File: config.mk
export PLATFORM = asap7
export DESIGN_NAME = tmr_alarm
export DESIGN_NICKNAME = d
export VERILOG_FILES = /design/src/rtl/tmr_pkg.sv /design/src/rtl/tmr_alarm_cnt.sv /design/src/rtl/tmr_alarm.sv
export SDC_FILE = /design/constraint.sdc
export NUM_CORES = 1
export LEC_CHECK = 0
export BUFFER_PORTS_ARGS = -buffer_cell BUFx2_ASAP7_75t_R
export CORE_MARGIN = 1.5
export CORE_UTILIZATION = 55
export CORNER = BC
export CTS_CLUSTER_SIZE = 20
export DETAILED_ROUTE_END_ITERATION = 7
export PLACE_DENSITY = 0.8
export SLEW_MARGIN = 20
export SYNTH_ARGS = -nofsm -noshare
export SYNTH_HDL_FRONTEND = slang
export SYNTH_SLANG_ARGS = --single-unit
File: constraint.sdc
# times in ps, capacitances in fF
create_clock -name clk -period 370 [get_ports clk]
set_input_delay 74 -clock clk [delete_from_list [all_inputs] [get_ports clk]]
set_output_delay 74 -clock clk [all_outputs]
set_load 0.5 [all_outputs]
File: src/rtl/tmr_pkg.sv
// Shared definitions for the millisecond alarm: bus addresses, CTRL bit map, FSM states.
package tmr_pkg;

    localparam logic TMR_ALARM_ADDR_COUNT = 1'b0;
    localparam logic TMR_ALARM_ADDR_CTRL  = 1'b1;

    localparam int unsigned CTRL_EN    = 0;
    localparam int unsigned CTRL_PER   = 1;
    localparam int unsigned CTRL_IRQEN = 2;
    localparam int unsigned CTRL_EXP   = 3;
    localparam int unsigned CTRL_OVR   = 4;

    typedef enum logic {
        IDLE = 1'b0,
        RUN  = 1'b1
    } tmr_state_e;

    // Packs the CTRL/STATUS read word.
    function automatic logic [31:0] status_word(
        input logic overrun,
        input logic expired,
        input logic irq_en,
        input logic periodic,
        input logic en
    );
        return {27'b0, overrun, expired, irq_en, periodic, en};
    endfunction

endpackage

File: src/rtl/tmr_alarm_cnt.sv
// Loadable millisecond down-counter with one-shot/periodic reload and an expiry strobe.
module tmr_alarm_cnt
    import tmr_pkg::*;
#(
    parameter int unsigned count_width = 24
) (
    input  logic                   clk,
    input  logic                   rst_n,
    input  logic                   en,
    input  logic                   tick,
    input  logic                   load,
    input  logic [count_width-1:0] load_val,
    input  logic                   periodic,
    output logic [count_width-1:0] count,
    output logic                   expire
);

    logic [count_width-1:0] reload_q, reload_d;
    logic [count_width-1:0] count_q, count_d;
    logic                   at_one;

    assign at_one = (count_q == count_width'(1));
    // A load in the same cycle as a tick discards the tick, so no expiry either.
    assign expire = en & tick & ~load & at_one;
    assign count  = count_q;

    // Next reload/count: load wins, otherwise decrement or reload on a live tick; zero is held.
    always_comb begin
        reload_d = reload_q;
        count_d  = count_q;
        if (load) begin
            reload_d = load_val;
            count_d  = load_val;
        end else if (en && tick) begin
            if (at_one) begin
                count_d = periodic ? reload_q : '0;
            end else if (count_q != '0) begin
                count_d = count_q - count_width'(1);
            end
        end
    end

    // Counter and reload registers.
    always_ff @(posedge clk or negedge rst_n) begin
        if (!rst_n) begin
            reload_q <= '0;
            count_q  <= '0;
        end else begin
            reload_q <= reload_d;
            count_q  <= count_d;
        end
    end

endmodule

File: src/rtl/tmr_alarm.sv
// Bus-writable millisecond alarm: register decode, run/idle FSM, expiry flags and irq.
module tmr_alarm
    import tmr_pkg::*;
#(
    parameter int unsigned count_width = 24
) (
    input  logic        clk,
    input  logic        rst_n,
    input  logic        stb,
    input  logic        we,
    input  logic        addr,
    input  logic [31:0] data_in,
    output logic [31:0] data_out,
    output logic        ack,
    input  logic        ms_tick,
    output logic        irq
);

    tmr_state_e             state_q, state_d;
    logic                   periodic_q, periodic_d;
    logic                   irq_en_q, irq_en_d;
    logic                   expired_q, expired_d;
    logic                   overrun_q, overrun_d;
    logic                   irq_q, irq_d;

    logic                   wr_count;
    logic                   wr_ctrl;
    logic                   rd_en;
    logic                   run;
    logic                   expire;
    logic                   clr_exp;
    logic                   clr_ovr;
    logic [count_width-1:0] count;
    logic                   data_in_unused;

    assign ack      = stb;
    assign rd_en    = stb & ~we;
    assign wr_count = stb & we & (addr == TMR_ALARM_ADDR_COUNT);
    assign wr_ctrl  = stb & we & (addr == TMR_ALARM_ADDR_CTRL);
    assign clr_exp  = wr_ctrl & data_in[CTRL_EXP];
    assign clr_ovr  = wr_ctrl & data_in[CTRL_OVR];
    assign run      = (state_q == RUN);
    assign irq      = irq_q;

    // Upper write-data bits beyond the count width carry no meaning.
    assign data_in_unused = ^data_in;

    tmr_alarm_cnt #(
        .count_width (count_width)
    ) u_cnt (
        .clk      (clk),
        .rst_n    (rst_n),
        .en       (run),
        .tick     (ms_tick),
        .load     (wr_count),
        .load_val (data_in[count_width-1:0]),
        .periodic (periodic_q),
        .count    (count),
        .expire   (expire)
    );

    // Next state for FSM, mode bits and flags. A CTRL write decides the run state
    // even against a one-shot expiry; an expiry always sets expired, overriding a clear.
    always_comb begin
        state_d    = state_q;
        periodic_d = periodic_q;
        irq_en_d   = irq_en_q;
        expired_d  = expired_q;
        overrun_d  = overrun_q;
        irq_d      = expired_q & irq_en_q;

        if (wr_ctrl) begin
            state_d    = data_in[CTRL_EN] ? RUN : IDLE;
            periodic_d = data_in[CTRL_PER];
            irq_en_d   = data_in[CTRL_IRQEN];
        end else if (expire && !periodic_q) begin
            state_d = IDLE;
        end

        if (expire) begin
            expired_d = 1'b1;
        end else if (clr_exp) begin
            expired_d = 1'b0;
        end

        if (expire && expired_q && !clr_exp) begin
            overrun_d = 1'b1;
        end else if (clr_ovr) begin
            overrun_d = 1'b0;
        end
    end

    // State, mode, flag and irq registers.
    always_ff @(posedge clk or negedge rst_n) begin
        if (!rst_n) begin
            state_q    <= IDLE;
            periodic_q <= 1'b0;
            irq_en_q   <= 1'b0;
            expired_q  <= 1'b0;
            overrun_q  <= 1'b0;
            irq_q      <= 1'b0;
        end else begin
            state_q    <= state_d;
            periodic_q <= periodic_d;
            irq_en_q   <= irq_en_d;
            expired_q  <= expired_d;
            overrun_q  <= overrun_d;
            irq_q      <= irq_d;
        end
    end

    // Read mux: zero unless a read access is in progress.
    always_comb begin
        data_out = '0;
        if (rd_en) begin
            if (addr == TMR_ALARM_ADDR_CTRL) begin
                data_out = status_word(overrun_q, expired_q, irq_en_q, periodic_q, run);
            end else begin
                data_out = 32'(count);
            end
        end
    end

endmodule
Yosys cells after proc, flatten, opt, wreduce, memory -nomap -nowiden

Index checks and enable logic that the tools add are counted.

Input bits: 38
Word-level logic and storage cells: 50
Output and inout port bits: 34
Register bits: 54

Reductions and logical operators: 13
Bitwise operators: 13
$add $sub $neg: 1
Equality and inequality tests: 1
Mux-type cells: 14

Operators with widths:

| cell                                                                 | number |
|---|---|
| 24-bit two-way mux                                                   | 7 |
| 24-bit by 1-bit == test with 1-bit output, second input constant     | 1 |
| 24-bit nonzero test                                                  | 1 |
| 24-bit by 1-bit subtractor with 24-bit output, second input constant | 1 |
| 1-bit AND                                                            | 10 |
| 2-bit nonzero test                                                   | 4 |
| 1-bit two-way mux                                                    | 7 |
| 1-bit logical AND                                                    | 4 |
| 1-bit NOT                                                            | 3 |
| 3-bit nonzero test                                                   | 1 |
| 1-bit logical NOT                                                    | 2 |
| 2-bit AND reduction                                                  | 1 |

Depth between registers and ports, before layout

Gate-level depths: netlist (run 1).

Depth in word-level cells: 8
Depth in mapped cells: 7

Cells and area by module

A second synthesis (run 1) with hierarchy kept.

Cells, all modules: 400
Area total of the unflattened synthesis: 53.640 µm²

By module, submodules not included:

| module        | area each (µm²) | cells each | instances |
|---|---|---|---|
| tmr_alarm_cnt | 44.848          | 327        | 1 |
| tmr_alarm     | 8.792           | 73         | 1 |

Worst setup path after synthesis (run 1)

OpenSTA, ideal clock, no wires.

Path type: input to output
Start: input port addr
End: output port data_out[13]
Path slack: 113.5 ps
Stages on the path: 5
Data arrival time: 182.5 ps
Buffers on the path: 3
Cell sequence: BUFx2 > OR3x1 > BUFx2 > BUFx2 > NOR2x1

Longest elaborated chain between the ends: 2

Ends and longest elaborated chain:

| element            | line             | RTL |
|---|---|---|
| start: declaration | tmr_alarm.sv:11  | `input logic addr,` |
| 24-bit two-way mux | tmr_alarm.sv:116 | `if (addr == TMR_ALARM_ADDR_CTRL) begin` |
| 24-bit two-way mux | tmr_alarm.sv:115 | `if (rd_en) begin` |
| end: declaration   | tmr_alarm.sv:13  | `output logic [31:0] data_out,` |

No other way between the ends.

Final worst setup path (run 1)

Start: register u_cnt.count_q[2] (netlist: u_cnt.count[2])
End: register u_cnt.count_q[1] (netlist: u_cnt.count[1])

Longest elaborated chain between the ends: 4
Elaborated cells between the ends (all ways): 7
Those cells by class: eq/ne (1); mux (3); reduce/logical (3)

Ends and longest elaborated chain:

| element                                   | line                | RTL |
|---|---|---|
| start: declaration                        | tmr_alarm_cnt.sv:19 | `logic [count_width-1:0] count_q, count_d;` |
| start signal: assignment                  | tmr_alarm_cnt.sv:50 | `count_q <= count_d;` |
| 24-bit by 1-bit == test with 1-bit output | tmr_alarm_cnt.sv:22 | `assign at_one = (count_q == count_width'(1));` |
| 24-bit two-way mux                        | tmr_alarm_cnt.sv:35 | `if (at_one) begin` |
| 24-bit two-way mux                        | tmr_alarm_cnt.sv:34 | `end else if (en && tick) begin` |
| 24-bit two-way mux                        | tmr_alarm_cnt.sv:31 | `if (load) begin` |

Several ways; a longest one is shown, not always the timed one. The select of a mux whose other input is x is not followed.
A chain may end at the register's enable or synchronous reset.

==> out/results.ini, run 1 <==
[status]
status=finished, final reports clean

[synth]
netlist_area_um2=52.3
ys_seq_elements=54
synthAdderAreaFrac=0
synth_area_leader_cell=DFFASRHQNx1
synth-warning-count=1
synth-compound-area-share=0.240
syn_area_per_cell_um2=0.138
yosysSeqAreaShare=0.392
syn-instance-count=378
synth.distinct_cells=36
synth_simple_gate_area_frac=0.269
yosysTopAreaCellShare=0.392
synth_comb_area_leader=simple AND/OR/NAND/NOR gates
synthTopCellsByArea=DFFASRHQNx1 39%, NOR2x1 6.2%, AO21x1 6.0%
synth_xor_area_frac=0.0184

[worst_setup_path]
critPathLaunchType=flop
arrival_ps=317
crit_slowest_cell=DFFASRHQNx1
cp.required_ps=415
cp_max_fo=17
cp_cell_sequence=AND4x1 > AND4x2 > AOI21x1 > AND2x4 > AO222x2
crit_type=reg2reg
max_stage_delay_ps=62
cp-end-kind=flop

[timing]
drv_slew=0
max_freq_mhz=3680
hold_violations=0
post-route-min-period_ps=272
grt_setup_unrepaired=false
slew_headroom=0.390
finClkSkew_ps=6.33
fin_worst_hold_slack_ps=40.0
finalCritPeriodShare=0.735
tightestPinTransition_ps=195
timing.setup.tns_ps=0
worst_slack_ps=98.1
setup_viol=0

[floorplan]
core_area_um2=91.9
rows=35
initial_core_util=0.569
die_x_um=12.7
dieArea_um2=163
dieHeight_um=12.7
io_pins=72

[placement]
place_inst=532
place_area_um2=58.4
pre_cts_ws_ps=102
hpwl_um=849
port_buffers=55
place.gp.congestion=0.571

[flow_run]
maxCapViolCount=0

[route]
finalWirelength_mm=1.16
viasPerCell=7.28
wl_per_cell_um=2.15
final_antenna_net_count=0
dr.pass1.iters=3
drc=0
drt_iter0_markers=124
via_count=3933

[hold_path]
hp-class=in2reg

[power_and_ir_drop]
ir_drop_mv=3.36
leakage_nw=28.6
finalPower_mw=0.757
power_density_nw_per_um2=12800

[clock_network]
clk_pin_slew_ps=37
holdBufCountCts=0
cts_resized=0
cts_root_buf=BUFx2
cts_tree=built
post_cts.repair.setup_buffers=0
cts_buffers=5
clk_latency_ps=44
clockBufferDepth=2
ctsHtreeMaxLevel=2
cts_sinks=54

[global_routing]
m4_usage=0.0237
grt_pass1_wl_mm=1.84
m3_usage=0.172
grt_busiest_layer=M2
globalRouteOverflowTotal=0
grt_usage=0.0858
grt_pass1_vias=3633
globalRoutem2Util=0.198
grt_max_degree=61

[layout]
final_nets=507
ff_latch_area_um2=20.5
synthToLayoutAreaGrowth_pct=13.3
diodes=0
final_area_um2=59.3
n_fill_cell=531
multi_input_area_um2=27.6
stdcell_count=540
final_core_utilization=0.645
drive_gt1_frac=0.304

layout by cell type, fill, tap and decap left out, types with 6 or more instances in the layout:
| cell type | n |
|---|---|
| AND4x2 | 6 |
| NOR2x1 | 37 |
| AND2x2 | 27 |
| AND5x1 | 8 |
| INVx1 | 31 |
| OA21x2 | 7 |
| NAND2x1 | 16 |
| DFFASRHQNx1 | 54 |
| AND3x1 | 20 |
| OAI22x1 | 7 |
| TIEHIx1 | 54 |
| AO221x1 | 11 |
| TIELOx1 | 8 |
| AND4x1 | 13 |
| OR2x2 | 10 |
| OA211x2 | 11 |
| AOI211x1 | 9 |
| AO21x1 | 36 |
| BUFx2 | 61 |
area by class of cell:
| type | count | share of cell area |
|---|---|---|
| tie | 62 | 0.0458 |
| inverter | 31 | 0.0229 |
| tap | 70 | 0.0344 |
| sequential | 54 | 0.345 |
| clock buffer | 8 | 0.0143 |
| multi-input combinational | 257 | 0.465 |
| timing repair buffer | 58 | 0.0721 |
worst max-delay path, delay by kind of cell, from the launching register on:
family	cells	cell delay [ps]
simple gates	3	130
compound gates	2	76
flops	1	62
cells by family (layout without fill, tap and decap cells):
kind of cell / count (synthesis) / after routing
AND/OR/NAND/NOR: 147 / 147
other: 2 / 62
XOR/XNOR: 6 / 6
flip-flops: 54 / 54
AO/OA/AOI/OAI: 104 / 104
buffers and inverters: 65 / 97
layer usage:
metal  part of all wire  vias up  routed length, um
M1                    -     1454                  -
M2                 0.35     2106                404
M3                 0.49      319                569
M4                 0.12       54                139
M5                0.041        0                 48
M6                    0        0                  0
M7                    0        -                  0
synth_stat cells:
cell type and n:
AOI22x1 3, OR3x1 5, INVx1 31, AND3x1 20, BUFx2 29, AOI221x1 1
NAND2x1 16, XNOR2x2 5, AO211x2 2, AO221x1 11, OAI22x1 7, TIELOx1 1
AO32x1 4, AOI211x1 9, NOR2x1 37, DFFASRHQNx1 54, AND5x1 8, OAI21x1 5
OA211x2 11, OA21x2 7, AO21x1 36, AND4x2 6, OA22x2 1, AO33x2 1
AND5x2 2, BUFx4f 1, XOR2x2 1, AND4x1 13, TIEHIx1 1, AO222x2 1
AND2x2 27, AOI21x1 5, AND2x4 2, OR2x2 10, NAND2x2 1, BUFx6f 4
sequential cells by signal (all words and copies together), names as in the netlist:
name            count
u_cnt.count        24
u_cnt.reload_q     24
expired_q           1
irq                 1
irq_en_q            1
overrun_q           1
periodic_q          1
run                 1
worst paths after layout:
| check | from | end | slack (ps) | depth (start not counted) |
|---|---|---|---|---|
| setup reg to reg | u_cnt.count[2]$_DFFE_PN0P_ | u_cnt.count[1]$_DFFE_PN0P_ | 98 | 5 |
| setup / recovery | u_cnt.count[2]$_DFFE_PN0P_ | u_cnt.count[1]$_DFFE_PN0P_ | 98 | 5 |
| hold reg to reg | u_cnt.reload_q[20]$_DFFE_PN0P_ | u_cnt.reload_q[20]$_DFFE_PN0P_ | 41 | 1 |
| hold / removal | data_in[9] | u_cnt.reload_q[9]$_DFFE_PN0P_ | 40 | 3 |
| max in group asynchronous | rst_n | u_cnt.count[21]$_DFFE_PN0P_ | 265 | 1 |
| min in group asynchronous | rst_n | u_cnt.reload_q[7]$_DFFE_PN0P_ | 56 | 1 |
where the power goes:
part	internal [mW]	switching, mW	total (mW)	leakage, nW
registers	0.257	0.0822	0.339	6.19
clock network	0.0526	0.0680	0.121	0.641
logic	0.156	0.142	0.297	21.7
total	0.465	0.292	0.757	28.6
Power figures use the tool's default switching activity.
==> run 2, diff against run 1 <==
==> constraint.sdc (replaced) <==
# times in ps, capacitances in fF
create_clock -name clk -period 260 [get_ports clk]
set_input_delay 52 -clock clk [delete_from_list [all_inputs] [get_ports clk]]
set_output_delay 52 -clock clk [all_outputs]
set_load 0.5 [all_outputs]
==> out/results.ini, run 2 (synthesized netlist as in run 1, its figures left out) <==
[placement]
port_buffers=55  ; unchanged
place.gp.congestion=0.590  ; was 0.571
hpwl_um=911  ; was 849 um
place_area_um2=60.3  ; was 58.4 um^2

[status]
status=finished, final reports clean  ; unchanged

[timing]
hold_violations=0  ; unchanged
grt_setup_unrepaired=false  ; unchanged
max_freq_mhz=4290  ; was 3680 MHz
finClkSkew_ps=5.77  ; was 6.33 ps
timing.setup.tns_ps=0  ; unchanged
fin_worst_hold_slack_ps=17.5  ; was 40.0 ps
post-route-min-period_ps=233  ; was 272 ps
finalCritPeriodShare=0.898  ; was 0.735
drv_slew=0  ; unchanged
setup_viol=0  ; unchanged
tightestPinTransition_ps=197  ; was 195 ps
slew_headroom=0.384  ; was 0.390

[global_routing]
grt_usage=0.0906  ; was 0.0858
grt_pass1_vias=3831  ; was 3633
grt_pass1_wl_mm=1.94  ; was 1.84 mm
globalRouteOverflowTotal=0  ; unchanged
grt_max_degree=55  ; was 61

[clock_network]
ctsHtreeMaxLevel=2  ; unchanged
cts_sinks=54  ; unchanged
clockBufferDepth=2  ; unchanged
cts_buffers=5  ; unchanged
clk_latency_ps=44  ; about the same
holdBufCountCts=0  ; unchanged
post_cts.repair.setup_buffers=0  ; unchanged
cts_root_buf=BUFx2  ; unchanged
cts_tree=built  ; unchanged
clk_pin_slew_ps=37  ; about the same
cts_resized=0  ; unchanged

[route]
wl_m3_um=590  ; was 569 um
route.m4.wl_um=169  ; was 139 um
via_count=4095  ; was 3933
m2Wirelength_um=411  ; was 404 um
drt_iter0_markers=161  ; was 124
finalWirelength_mm=1.22  ; was 1.16 mm
final_antenna_net_count=0  ; unchanged
viasPerCell=7.31  ; was 7.28
wl_per_cell_um=2.17  ; was 2.15 um
drc=0  ; unchanged
dr.pass1.iters=4  ; was 3

[worst_setup_path]
critPathLaunchType=flop  ; unchanged
arrival_ps=262  ; was 317 ps
crit_type=reg2reg  ; unchanged
cp_top_family=simple AND/OR/NAND/NOR gates  ; unchanged
cp-startpoint=u_cnt.count[9]$_DFFE_PN0P_  ; was u_cnt.count[2]$_DFFE_PN0P_
cp-end-kind=flop  ; unchanged
cp_num_buf_inv=0  ; unchanged
cp_max_fo=10  ; was 17
max_stage_delay_ps=59  ; was 62 ps
cpMostUsedCell=AND4x2
rr_startpoint=u_cnt.count[9]$_DFFE_PN0P_  ; was u_cnt.count[2]$_DFFE_PN0P_
cp.required_ps=288  ; was 415 ps
cp_cell_sequence=AND4x2 > AND4x2 > AO21x1 > NAND2x2 > AOI22x1  ; was AND4x1 > AND4x2 > AOI21x1 > AND2x4 > AO222x2
crit_slowest_cell=DFFASRHQNx1  ; unchanged

[power_and_ir_drop]
leakage_nw=30.5  ; was 28.6 nW
finalPower_mw=1.14  ; was 0.757 mW
power_density_nw_per_um2=18600  ; was 12800 nW/um^2
ir_drop_mv=5.36  ; was 3.36 mV

[flow_run]
maxCapViolCount=0  ; unchanged

[floorplan]
io_pins=72  ; unchanged
die_x_um=12.7  ; unchanged
rows=35  ; unchanged
core_area_um2=91.9  ; unchanged
dieHeight_um=12.7  ; unchanged
dieArea_um2=163  ; unchanged
initial_core_util=0.569  ; unchanged

[hold_path]
hp-class=in2reg  ; unchanged
worstHoldStart=data_in[9]  ; unchanged

[layout]
layout_commonest_cell=BUFx2  ; unchanged
final_nets=527  ; was 507
diodes=0  ; unchanged
synthToLayoutAreaGrowth_pct=17.0  ; was 13.3%
final_area_um2=61.2  ; was 59.3 um^2
most-common-layout-cells=61 x BUFx2, 54 x DFFASRHQNx1, 54 x TIEHIx1  ; unchanged
drive_gt1_frac=0.333  ; was 0.304

-- run 2: worst paths after layout --
path,depth (start not counted),to,slack (ps)
min in group asynchronous,1,u_cnt.reload_q[10]$_DFFE_PN0P_,33
worst min-delay path,3,u_cnt.reload_q[9]$_DFFE_PN0P_,18
worst max-delay path,5,u_cnt.count[17]$_DFFE_PN0P_,27
worst max register to register,5,u_cnt.count[17]$_DFFE_PN0P_,27
worst min register to register,1,u_cnt.reload_q[18]$_DFFE_PN0P_,40
max in group asynchronous,1,u_cnt.reload_q[16]$_DFFE_PN0P_,178
-- run 2: through the flow --
step            util  setup WS [ps]  cells
2_1_floorplan      -           41.0    438
3_3_place_gp   0.657           33.8    552
3_5_place_dp   0.657           31.1    552
4_1_cts        0.666           27.1    560
5_1_grt        0.666           19.7    560
6_report       0.666           26.6    560
-- run 2: worst register-to-register path, stage by stage (launching register included) --
cell and delay [ps]:
DFFASRHQNx1 59, AND4x2 37, AND4x2 35, AO21x1 42, NAND2x2 25, AOI22x1 21
-- run 2: report_power, final --
part	leakage (nW)	total (mW)	internal (mW)	switching, mW
logic	23.7	0.523	0.263	0.260
registers	6.19	0.438	0.365	0.0728
clock network	0.641	0.175	0.0749	0.0997
total	30.5	1.14	0.703	0.432
-- run 2: final cells by class --
type / count / area [um^2]
clock buffers: 8 / 0.846
fillers: 519 / 30.7
inverters: 31 / 1.36
multi-input cells: 257 / 27.6
flip-flops and latches: 54 / 20.5
well taps: 70 / 2.04
tie cells: 62 / 2.71
repair buffers: 78 / 6.20
-- run 2: metal layers --
layer,vias to the layer above,part of all wire,track usage
M5,0,0.035,0.0229
M7,-,0,0
M2,2198,0.34,0.209
M1,1494,-,-
M6,0,0,0
M3,359,0.49,0.184
M4,44,0.14,0.0256
==> run 3, diff against run 2 <==
==> constraint.sdc (replaced) <==
# times in ps, capacitances in fF
create_clock -name clk -period 260 [get_ports clk]
set_input_delay 0 -clock clk [delete_from_list [all_inputs] [get_ports clk]]
set_output_delay 0 -clock clk [all_outputs]
set_load 0.5 [all_outputs]
==> out/results.ini, run 3 (synthesized netlist as in run 1, its figures left out) <==
[floorplan]
die_x_um=12.7  ; unchanged
initial_core_util=0.569  ; unchanged
rows=35  ; unchanged
dieArea_um2=163  ; unchanged
core_area_um2=91.9  ; unchanged
dieHeight_um=12.7  ; unchanged
io_pins=72  ; unchanged

[clock_network]
cts_sinks=54  ; unchanged
cts_root_buf=BUFx2  ; unchanged
post_cts.repair.setup_buffers=0  ; unchanged
cts_resized=0  ; unchanged
ctsHtreeMaxLevel=2  ; unchanged
holdBufCountCts=70  ; was 0
clk_pin_slew_ps=36  ; was 37 ps
cts_tree=built  ; unchanged
clockBufferDepth=2  ; unchanged
clk_latency_ps=45  ; was 44 ps
cts_buffers=5  ; unchanged

[route]
wl_per_cell_um=2.02  ; was 2.17 um
wl_m3_um=642  ; was 590 um
drt_iter0_markers=114  ; was 161
finalWirelength_mm=1.27  ; was 1.22 mm
drc=0  ; unchanged
route.m4.wl_um=145  ; was 169 um
viasPerCell=7.02  ; was 7.31
m2Wirelength_um=435  ; was 411 um
top_layer=M5  ; unchanged
final_antenna_net_count=0  ; unchanged
via_count=4407  ; was 4095
dr.pass1.iters=4  ; unchanged

[placement]
place_area_um2=60.0  ; was 60.3 um^2
port_buffers=55  ; unchanged
place_inst=550  ; was 552
hpwl_um=897  ; was 911 um
place.gp.congestion=0.579  ; was 0.590

[worst_setup_path]
reg2reg_to=u_cnt.count[3]$_DFFE_PN0P_  ; was u_cnt.count[17]$_DFFE_PN0P_
cp-endpoint=u_cnt.count[3]$_DFFE_PN0P_  ; was u_cnt.count[17]$_DFFE_PN0P_
crit_type=reg2reg  ; unchanged
r2r_slack_ps=15  ; was 27 ps
critPathLaunchType=flop  ; unchanged
cpMostUsedCell=AND4x2  ; unchanged
rr_startpoint=u_cnt.count[9]$_DFFE_PN0P_  ; unchanged
cp.required_ps=292  ; was 288 ps
cp_top_family=compound AO/OA/AOI/OAI gates  ; was simple AND/OR/NAND/NOR gates
max_stage_delay_ps=59  ; about the same
crit_slowest_cell=DFFASRHQNx1  ; unchanged
reg2regPathDepth=6  ; was 5
cp_num_buf_inv=1  ; was 0
path_depth=6  ; was 5
arrival_ps=276  ; was 262 ps
cp_max_fo=10  ; unchanged
cp_cell_sequence=AND4x2 > AND4x2 > AO21x1 > OA211x2 > AO221x1 > BUFx2  ; was AND4x2 > AND4x2 > AO21x1 > NAND2x2 > AOI22x1
cp-end-kind=flop  ; unchanged
cp-startpoint=u_cnt.count[9]$_DFFE_PN0P_  ; unchanged

[layout]
n_fill_cell=492  ; was 519
final_area_um2=66.0  ; was 61.2 um^2
synthToLayoutAreaGrowth_pct=26.2  ; was 17.0%
most-common-layout-cells=131 x BUFx2, 54 x DFFASRHQNx1, 54 x TIEHIx1  ; was 61 x BUFx2, 54 x DFFASRHQNx1, 54 x TIEHIx1
stdcell_count=628  ; was 560
final_nets=596  ; was 527
layout_commonest_cell=BUFx2  ; unchanged
drive_gt1_frac=0.414  ; was 0.333
diodes=0  ; unchanged

[hold_path]
hp-class=in2async  ; was in2reg

[timing]
setup_viol=0  ; unchanged
tightestPinTransition_ps=200  ; was 197 ps
drv_slew=0  ; unchanged
max_freq_mhz=4090  ; was 4290 MHz
post-route-min-period_ps=245  ; was 233 ps
finClkSkew_ps=5.28  ; was 5.77 ps
finalCritPeriodShare=0.941  ; was 0.898
slew_headroom=0.376  ; was 0.384
hold_violations=6  ; was 0
grt_setup_unrepaired=false  ; unchanged
timing.setup.tns_ps=0  ; unchanged
fin_worst_hold_slack_ps=-6.56  ; was 17.5 ps

[power_and_ir_drop]
power_density_nw_per_um2=17700  ; was 18600 nW/um^2
ir_drop_mv=4.99  ; was 5.36 mV
leakage_nw=33.3  ; was 30.5 nW
power_frac_seq=0.372  ; was 0.386
finalPower_mw=1.17  ; was 1.14 mW
clockPowerShare=0.152  ; was 0.154
p_comb_frac=0.476  ; was 0.460
p_int_mw=0.731  ; was 0.703 mW
power_switching_share=0.375  ; was 0.381
p_sw_mw=0.439  ; was 0.432 mW

[global_routing]
grt_pass1_vias=4083  ; was 3831
globalRouteOverflowTotal=0  ; unchanged
grt_pass1_wl_mm=2.00  ; was 1.94 mm
grt_usage=0.0929  ; was 0.0906
grt_max_degree=55  ; unchanged

[flow_run]
maxCapViolCount=0  ; unchanged

[status]
violations=hold timing
status=complete, but fails checks  ; was finished, final reports clean

==> run 3: cell count changes in the layout (fill, tap and decap cells not counted) <==
cell and delta:
BUFx2 +70, BUFx8 -1, BUFx3 +1, BUFx12 +1, BUFx6f -3
==> run 3: final cells by class <==
type	instances	area, um^2	share of cell area
multi-input cells	257	27.6	0.418
well taps	70	2.04	0.0309
tie cells	62	2.71	0.0411
repair buffers	147	11.0	0.167
clock buffers	7	0.831	0.0126
inverters	31	1.36	0.0205
flip-flops and latches	54	20.5	0.310
==> run 3: power groups by stage <==
stage / Sequential (mW) / Clock, mW / Combinational (mW)
6_report: 0.436 / 0.178 / 0.557
5_1_grt: 0.440 / 0.187 / 0.577
4_1_cts: 0.434 / 0.179 / 0.550
3_5_place_dp: 0.442 / 0 / 0.514
3_3_place_gp: 0.441 / 0 / 0.507
2_1_floorplan: 0.445 / 0 / 0.413
==> run 3: how the worst min path moves through the flow <==
stage	from	endpoint	slack (ps)
4_1_cts	data_in[3]	expired_q$_DFFE_PN0P_	0.6
3_3_place_gp	data_in[9]	u_cnt.reload_q[9]$_DFFE_PN0P_	14
2_1_floorplan	rst_n	expired_q$_DFFE_PN0P_	-17
3_5_place_dp	data_in[9]	u_cnt.reload_q[9]$_DFFE_PN0P_	15
5_1_grt	data_in[17]	u_cnt.count[17]$_DFFE_PN0P_	0.4
6_report	rst_n	u_cnt.reload_q[10]$_DFFE_PN0P_	-7
==> run 3: layer usage <==
metal | track usage | vias up
M6 | 0 | 0
M4 | 0.0174 | 50
M5 | 0.0241 | 0
M1 | - | 1631
M7 | 0 | -
M2 | 0.211 | 2351
M3 | 0.198 | 375
==> run 3: stage by stage <==
stage / setup slack (ps) / utilization
after floorplan: 41.0 / -
after global placement: 34.9 / 0.653
after detailed placement: 33.9 / 0.653
after CTS: 18.8 / 0.718
after global routing: 11.0 / 0.718
final: 15.4 / 0.718
